**src/rtl/dispatch_ctrl.sv**
```systemverilog
// In-order dispatch controller: 2-entry skid buffer steering renamed entries to the ALU or LS issue queue.
// Optional macro DISPATCH_BYPASS_EN lets an arriving entry dispatch in its arrival cycle when the buffer is empty.
module dispatch_ctrl #(
  parameter int ENTRY_SIZE = 192,
  parameter int BUF_DEPTH  = 2
) (
  input  logic                  CLK,
  input  logic                  RESET,
  input  logic                  FREEZE,
  input  logic                  mispredict,
  input  logic                  flush_fCOM,
  input  logic                  in_valid,
  input  logic [ENTRY_SIZE-1:0] in_entry,
  output logic                  in_ready,
  input  logic                  full_alu,
  input  logic                  full_ls,
  output logic                  do_write_alu,
  output logic                  do_write_ls,
  output logic [ENTRY_SIZE-1:0] write_data,
  output logic                  do_clear_2BB,
  output logic [5:0]            clear_index_2BB,
  output logic [31:0]           dispatch_count
);

  localparam int DEST_HI = 179;
  localparam int DEST_LO = 174;
  localparam int WB_BIT  = 140;
  localparam int LD_BIT  = 133;
  localparam int ST_BIT  = 135;
  localparam logic [ENTRY_SIZE-1:0] FORCE_MASK = {1'b1, {(ENTRY_SIZE-1){1'b0}}};

  typedef enum logic [1:0] {
    EMPTY = 2'd0,
    ONE   = 2'd1,
    TWO   = 2'd2
  } count_e;

  count_e                count_q, count_d;
  logic                  head_q, head_d;
  logic                  tail_q, tail_d;
  logic [ENTRY_SIZE-1:0] buf_q [BUF_DEPTH];
  logic [ENTRY_SIZE-1:0] buf_d [BUF_DEPTH];
  logic [31:0]           disp_cnt_q, disp_cnt_d;

  logic                  flush_s;
  logic                  in_ready_s;
  logic                  accept_s;
  logic [ENTRY_SIZE-1:0] cand_s;
  logic                  cand_valid_s;
  logic                  from_buf_s;
  logic                  is_mem_s;
  logic                  tgt_full_s;
  logic                  dispatch_s;
  logic                  buf_disp_s;
  logic                  store_s;

  // Flush, acceptance and candidate selection.
  always_comb begin
    flush_s      = mispredict | flush_fCOM;
    in_ready_s   = (count_q != TWO) && !FREEZE;
    accept_s     = in_valid && in_ready_s && !flush_s;
    cand_s       = '0;
    cand_valid_s = 1'b0;
    from_buf_s   = 1'b0;
    if (count_q != EMPTY) begin
      cand_s       = buf_q[head_q];
      cand_valid_s = 1'b1;
      from_buf_s   = 1'b1;
    end else begin
`ifdef DISPATCH_BYPASS_EN
      cand_s       = in_entry;
      cand_valid_s = in_valid;
`else
      cand_s       = '0;
      cand_valid_s = 1'b0;
`endif
    end
  end

  // Routing and the dispatch decision; nothing issues while reset is held.
  always_comb begin
    is_mem_s   = cand_s[LD_BIT] | cand_s[ST_BIT];
    tgt_full_s = is_mem_s ? full_ls : full_alu;
    dispatch_s = cand_valid_s && !tgt_full_s && !FREEZE && !flush_s && RESET;
    buf_disp_s = dispatch_s && from_buf_s;
    // A bypassed entry leaves in its arrival cycle and is never written to the buffer.
    store_s    = accept_s && !(dispatch_s && !from_buf_s);
  end

  // Issue-queue write strobes, payload and busy-bit clear.
  always_comb begin
    do_write_alu    = 1'b0;
    do_write_ls     = 1'b0;
    write_data      = '0;
    do_clear_2BB    = 1'b0;
    clear_index_2BB = 6'd0;
    if (dispatch_s) begin
      do_write_alu = !is_mem_s;
      do_write_ls  = is_mem_s;
      write_data   = cand_s | FORCE_MASK;
      do_clear_2BB = cand_s[WB_BIT];
      if (cand_s[WB_BIT]) begin
        clear_index_2BB = cand_s[DEST_HI:DEST_LO];
      end else begin
        clear_index_2BB = 6'd0;
      end
    end else begin
      do_write_alu = 1'b0;
      do_write_ls  = 1'b0;
    end
  end

  // Buffer, pointer, occupancy and dispatch-counter next state.
  always_comb begin
    count_d    = count_q;
    head_d     = head_q;
    tail_d     = tail_q;
    buf_d      = buf_q;
    disp_cnt_d = disp_cnt_q;
    if (flush_s) begin
      count_d = EMPTY;
      head_d  = 1'b0;
      tail_d  = 1'b0;
    end else begin
      if (store_s) begin
        buf_d[tail_q] = in_entry;
        tail_d        = tail_q + 1'b1;
      end else begin
        tail_d = tail_q;
      end
      if (buf_disp_s) begin
        head_d = head_q + 1'b1;
      end else begin
        head_d = head_q;
      end
      case ({store_s, buf_disp_s})
        2'b10:   count_d = count_e'(count_q + 2'd1);
        2'b01:   count_d = count_e'(count_q - 2'd1);
        default: count_d = count_q;
      endcase
    end
    if (dispatch_s) begin
      disp_cnt_d = disp_cnt_q + 32'd1;
    end else begin
      disp_cnt_d = disp_cnt_q;
    end
  end

  // State registers.
  always_ff @(posedge CLK or negedge RESET) begin
    if (!RESET) begin
      count_q    <= EMPTY;
      head_q     <= 1'b0;
      tail_q     <= 1'b0;
      disp_cnt_q <= 32'd0;
      for (int i = 0; i < BUF_DEPTH; i++) begin
        buf_q[i] <= '0;
      end
    end else begin
      count_q    <= count_d;
      head_q     <= head_d;
      tail_q     <= tail_d;
      disp_cnt_q <= disp_cnt_d;
      for (int i = 0; i < BUF_DEPTH; i++) begin
        buf_q[i] <= buf_d[i];
      end
    end
  end

  assign in_ready       = in_ready_s;
  assign dispatch_count = disp_cnt_q;

endmodule

```
**config.mk**
```make
export PLATFORM = asap7
export DESIGN_NAME = dispatch_ctrl
export DESIGN_NICKNAME = d
export VERILOG_FILES = /design/src/rtl/dispatch_ctrl.sv
export SDC_FILE = /design/constraint.sdc
export NUM_CORES = 1
export LEC_CHECK = 0
export ABC_AREA = 1
export BUFFER_PORTS_ARGS = -buffer_cell BUFx2_ASAP7_75t_R
export CORE_ASPECT_RATIO = 1.2
export CORE_MARGIN = 1.5
export CORE_UTILIZATION = 25
export CORNER = TC
export DETAILED_ROUTE_END_ITERATION = 16
export GPL_TIMING_DRIVEN = 0
export HOLD_SLACK_MARGIN = 8.0
export PLACE_DENSITY = 0.48
export REMOVE_ABC_BUFFERS = 1
export SLEW_MARGIN = 20
export SYNTH_ARGS = -nofsm -noshare
export SYNTH_HDL_FRONTEND = slang
export SYNTH_SLANG_ARGS = --single-unit
```
**constraint.sdc**
```tcl
# times in ps, capacitances in fF
create_clock -name CLK -period 310 [get_ports CLK]
set_input_delay 31 -clock CLK [delete_from_list [all_inputs] [get_ports CLK]]
set_output_delay 31 -clock CLK [all_outputs]
set_load 5 [all_outputs]
```
==> flow_metrics.tcl, run 1 <==
set metrics [dict create \
    die_h_um 42.0 \
    setup_viol 611 \
    clkSinkCount 418 \
    wl_per_cell_um 2.42 \
    cts_tree "done" \
    grt.total_usage_pct 7.02 \
    insertion_delay_ps 99 \
    start_util_pct 25.3 \
    dpl.hpwl_mm 5.91 \
    path_class "reg2out" \
    synth_comb_area_leader "simple AND/OR/NAND/NOR gates" \
    port_buffers 432 \
    synth-main-ff-cell "DFFASRHQNx1" \
    grt_start_max_net_pins 75 \
    synth-simple-area-share_pct 25.5 \
    critPathCaptureType "output pin" \
    max-vdd-ir-drop_v 0.00547 \
    yosysSeqAreaShare_pct 50.1 \
    synth-xor-area-share_pct 1.53 \
    worstPathRequired_ps 279 \
    overflow 0 \
    worst_pin_slew_ps 165 \
    synth_cells 2169 \
    die_area_um2 1490 \
    drt-total-wl_mm 10.6 \
    placed_area_um2 383 \
    syn_area_um2 316 \
    async_flop_share_pct 100 \
    drv_cap 0 \
    drtPass1Iterations 4 \
    reg2reg_setup_slack_ps -165 \
    fillerInstances 6035 \
    power_density_nw_per_um2 9270 \
    p_leak_nw 538 \
    outcome "finished, violations left" \
    postRouteAntennaNets 0 \
    finalClockSkew_ps 9.52 \
    yosysTopAreaCell "DFFASRHQNx1" \
    clockRootBuffer "BUFx8" \
    die_x_um 35.5 \
    mostFrequentLayoutCells "BUFx2, NOR2x1, DFFASRHQNx1, TIEHIx1, AO21x1" \
    syn_avg_cell_area_um2 0.146 \
    ios 434 \
    final_cell_area_um2 514 \
    gp_congestion 0.528 \
    rows 143 \
    hold_path.class "in2reg" \
    core_area_um2 1250 \
    ys_seq_elements 418 \
    rsz0062_at_grt "yes" \
    cts.path.max_buffers 3 \
    clock.fmax_mhz 1800 \
    worstPathMaxFanout 26 \
    synth_compound_area_share_pct 17.9 \
    synth_top_area_share_pct 50.1 \
    cp-start-kind "flop" \
    fin_util_pct 41.0 \
    fin_crit_sh_pct 179 \
    clk_pin_slew_ps 17 \
    final_common_cell "BUFx2" \
    yosys_warnings 1 \
    drc 0 \
    fin_cells 4367 \
    numCtsBuffers 25 \
    dp.cells 3289 \
    setup_ws_ps -244 \
    viasPerCell 6.22 \
    grt_pass1_vias 23300 \
    diodes 0 \
    syn2layout_area_growth_pct 62.4 \
    min_period_ps 554 \
    drt_iter0_drc 414 \
    violations "negative setup slack" \
    arrival_ps 523 \
    finalSetupTns_ps -66189 \
    drv_slew 0 \
    hold_violations 0 \
    fin_nets 4191 \
    slew_headroom_pct 48.5 \
    timing.hold.ws_ps 15.3 \
    cts_max_level 1 \
    synth_area_leaders "DFFASRHQNx1, NOR2x1, AO21x1, OA21x2, BUFx2" \
    grt_pass1_wl_mm 13.4 \
    via_count 27100 \
    drive_gt1_share_pct 49.0 \
    synthDistinctLibCells 30 \
    yosys.area_share.adder_pct 0 \
]
## routing by layer
metal / part of all wire, % / global-route usage (%) / routed length, µm / vias to the layer above
M3: 45 / 12.9 / 4800 / 1506
M1: - / - / - / 10200
M5: 2.3 / 1.24 / 243 / 0
M4: 11 / 2.82 / 1150 / 193
M2: 41 / 17.5 / 4380 / 15300
M6: 0 / 0 / 0 / 0
M7: 0 / 0 / 0 / -
## cell usage after synthesis, drive strengths merged, types with 7 or more instances
| master | count |
|---|---|
| OA21 | 185 |
| XOR2 | 30 |
| INV | 57 |
| DFFASRHQN | 418 |
| AND4 | 7 |
| AND3 | 14 |
| BUF | 155 |
| NOR2 | 811 |
| NAND3 | 14 |
| AO21 | 400 |
| AND2 | 14 |
| NAND2 | 36 |
| OAI21 | 17 |
## final timing paths
kind / start / endpoint / depth (start not counted)
setup / recovery: head_q$_DFFE_PN0P_ / write_data[102] / 16
hold / removal: full_ls / count_q[0]$_DFFE_PN0P_ / 7
setup reg to reg: head_q$_DFFE_PN0P_ / dispatch_count[6]$_DFFE_PN0P_ / 20
hold reg to reg: dispatch_count[1]$_DFFE_PN0P_ / dispatch_count[1]$_DFFE_PN0P_ / 1
max in group asynchronous: RESET / buf_q[204]$_DFFE_PN0P_ / 7
min in group asynchronous: RESET / buf_q[331]$_DFFE_PN0P_ / 5
## cells by family (layout without fill, tap and decap cells)
group | count (synthesis) | count (layout)
xor gates and xnor gates | 30 | 30
buffers and inverters | 212 | 1632
and+or+nand+nor | 900 | 903
AOI/OAI and AO/OA | 608 | 608
other | 1 | 418
DFF | 418 | 418
## stage by stage
step           total power [mW]  setup WS (ps)
5_1_grt                    4.93           -263
3_3_place_gp               3.23          -3654
3_5_place_dp               3.19           -359
2_1_floorplan              3.00          -2164
4_1_cts                    4.63           -247
6_report                   4.76           -244
## flip-flops by register name (all words and copies together) (netlist names)
signal and count:
buf_q 382, dispatch_count 32, tail_q 1, count_q 2, head_q 1
## critical path: stages, from the launching register on
cell         delay, ps
DFFASRHQNx1         65
BUFx6f              24
BUFx12f             19
CKINVDCx16           8
BUFx24              24
BUFx24              25
NAND2x2             11
NAND2x1             11
OAI21x1             23
NAND2x2             14
INVx2               13
NOR2x2              20
BUFx3               27
BUFx16f             21
BUFx16f             26
OA21x2              30
BUFx2               27
## power breakdown
group / switching [mW] / internal [mW] / total, mW
Combinational: 0.536 / 0.775 / 1.31
Clock: 0.594 / 0.674 / 1.27
Sequential: 0.328 / 1.86 / 2.18
## cell type report
type / instances / area (µm²) / area share, %
Clock buffer: 41 / 10.0 / 1.95
Clock inverter: 4 / 0.394 / 0.0766
Inverter: 57 / 2.99 / 0.582
Multi-Input combinational cell: 1541 / 151 / 29.4
Sequential cell: 418 / 158 / 30.8
Tap cell: 358 / 10.4 / 2.03
Tie cell: 418 / 18.3 / 3.56
Timing Repair Buffer: 1528 / 162 / 31.6
Timing Repair inverter: 2 / 0.233 / 0.0454
## timing repair
| item | 4_1_cts | 5_1_grt |
|---|---|---|
| setup buffers | 28 | 131 |
| cloned | 20 | 72 |
| setup endpoints to repair | 576 | 593 |
| hold buffers | 677 | 113 |
| endpoints found under the hold margin | 544 | 76 |
| pin swaps | 9 | 51 |
No activity file was read; power rests on OpenSTA's default activity.
==> inputs of run 2 (changes only) <==
- BUFFER_PORTS_ARGS: -buffer_cell BUFx2_ASAP7_75t_R -> not set
- CTS_CLUSTER_SIZE: not set -> 24
- DONT_BUFFER_PORTS: not set -> 1
- PLACE_DENSITY: 0.48 -> 0.45
- SKIP_CTS_REPAIR_TIMING: not set -> 1
==> run 2 against run 1 <==
  * The flow finishes with violations (negative hold slack, negative setup slack)
  * Final cell count is 19% lower
  * Non-clock buffer count down 810
  * Clock skew is 0.97 ps higher
  * Critical endpoint is now write_data[180]
  * Largest cell class is now flip-flops and latches
==> flow_metrics.tcl, run 2 (same netlist as run 1, synthesis figures left out) <==
set metrics [dict create \
    reg2reg_setup_slack_ps -163 \
    critPathCaptureType "output pin" \
    fillerInstances 5592 \
    via_count 23100 \
    numCtsBuffers 26 \
    path_class "reg2out" \
    postRouteAntennaNets 0 \
    outcome "finished, violations left" \
    cts_max_level 1 \
    placed_area_um2 349 \
    die_x_um 35.5 \
    drc 0 \
    multi_input_area_um2 143 \
    power_density_nw_per_um2 10900 \
    grt_pass1_wl_mm 11.9 \
    arrival_ps 489 \
    final_common_cell "NOR2x1" \
    mostFrequentLayoutCells "NOR2x1, BUFx2, DFFASRHQNx1, TIEHIx1, AO21x1" \
    grt.busiest_layer "M2" \
    drv_cap 0 \
    fin_nets 3378 \
    crit_top_cell "BUFx12f" \
    worstPathMaxFanout 7 \
    gr-usage-m4_pct 4.67 \
    fin_crit_sh_pct 168 \
    overflow 0 \
    setup_ws_ps -210 \
    dpl.hpwl_mm 5.82 \
    grt_pass1_vias 18800 \
    final_cell_area_um2 416 \
    finalClockSkew_ps 10.5 \
    max-vdd-ir-drop_v 0.00649 \
    gp_congestion 0.530 \
    cp-start-kind "flop" \
    clockRootBuffer "BUFx8" \
    p_leak_nw 343 \
    register_area_um2 158 \
    rsz0062_at_grt "yes" \
    start_util_pct 25.3 \
    hold_path.class "in2async" \
    largest_reg_flops 382 \
    hold_violations 407 \
    die_area_um2 1490 \
    worstReg2RegEnd "buf_q[24]$_DFFE_PN0P_" \
    regMostFlops "buf_q" \
    slew_headroom_pct 21.3 \
    r2r.worst_path.cells 9 \
    max_stage_delay_ps 65 \
    ios 434 \
    min_period_ps 520 \
    insertion_delay_ps 102 \
    worst_pin_slew_ps 252 \
    cts.path.max_buffers 3 \
    grt.total_usage_pct 6.32 \
    violations "negative hold slack, negative setup slack" \
    clkSinkCount 418 \
    diodes 0 \
    port_buffers 0 \
    viasPerCell 6.50 \
    cts_tree "done" \
    core_area_um2 1250 \
    die_h_um 42.0 \
    drv_slew 0 \
    clock.fmax_mhz 1920 \
    r2r-start "count_q[0]$_DFFE_PN0P_" \
    grtUsagem3_pct 11.0 \
    syn2layout_area_growth_pct 31.5 \
    path_cells "BUFx6f, BUFx12f, INVx11, BUFx24, NAND2x2, NAND2x1, OAI21x1, NAND2x2, INVx2, NOR2x2, BUFx12f, BUFx16f, BUFx3, BUFx12f, OA21x2" \
    drive_gt1_share_pct 32.1 \
    drt_iter0_drc 350 \
    path_delay_family "buffers and inverters" \
    drt-total-wl_mm 8.64 \
    finalSetupTns_ps -71769 \
    drtPass1Iterations 4 \
    timing.hold.ws_ps -21.4 \
    worstPathRequired_ps 279 \
    cp_slowest_cell "DFFASRHQNx1" \
    clk_pin_slew_ps 18 \
    wl_per_cell_um 2.43 \
    setup_viol 590 \
    m2_usage_pct 14.1 \
    critical_path_buf_inv_count 9 \
    rows 143 \
    grt_start_max_net_pins 163 \
]
run 2: cell count changes in the layout (fill, tap and decap cells not counted), sizes merged:
cell and delta:
BUF -812, INV +3, AND2 -1, NAND2 -1
run 2: worst reg2reg max path: cells and delay by family, from the launching register on:
kind            cells  stage delay, ps
compound gates      2              60
buf+inv             4             186
flops               1              83
simple gates        3             123
run 2: worst max-delay path by stage:
| stage | start | endpoint | slack (ps) | cells past startpoint |
|---|---|---|---|---|
| global placement | head_q$_DFFE_PN0P_ | write_data[76] | -3649 | 7 |
| global route | head_q$_DFFE_PN0P_ | write_data[37] | -237 | 15 |
| finish | head_q$_DFFE_PN0P_ | write_data[180] | -210 | 15 |
| floorplan | head_q$_DFFE_PN0P_ | dispatch_count[6]$_DFFE_PN0P_ | -2164 | 10 |
| detailed placement | head_q$_DFFE_PN0P_ | clear_index_2BB[1] | -293 | 12 |
| CTS | head_q$_DFFE_PN0P_ | clear_index_2BB[1] | -410 | 12 |
run 2: final cells by class:
class / count / share of cell area, %
clock inverters: 9 / 0.245
flip-flops and latches: 418 / 38.1
multi-input cells: 1539 / 34.5
inverters: 57 / 0.659
well taps: 358 / 2.51
clock buffers: 39 / 2.43
tie cells: 418 / 4.39
repair buffers: 718 / 17.2
run 2: layer usage:
layer | routed length (µm) | up-vias | share of wire, %
M5 | 239 | 2 | 2.8
M6 | 0 | 0 | 0
M3 | 3820 | 1422 | 44
M4 | 1090 | 199 | 13
M2 | 3490 | 12900 | 40
M1 | - | 8567 | -
M7 | 0 | - | 0
run 2: power breakdown:
| part | switching [mW] | internal [mW] | total [mW] |
|---|---|---|---|
| clock network | 0.593 | 0.696 | 1.29 |
| logic | 0.496 | 0.607 | 1.10 |
| registers | 0.300 | 1.86 | 2.16 |
| total | 1.39 | 3.16 | 4.55 |
run 2: per-stage QoR:
stage          total power, mW  cells  utilization [%]  setup slack (ps)
5_1_grt                   4.71   3556             33.2              -237
4_1_cts                   4.42   2901             28.8              -410
3_5_place_dp              3.12   2853             27.9              -293
3_3_place_gp              3.09   2789             26.5             -3649
2_1_floorplan             3.00   2431                -             -2164
6_report                  4.55   3556             33.2              -210
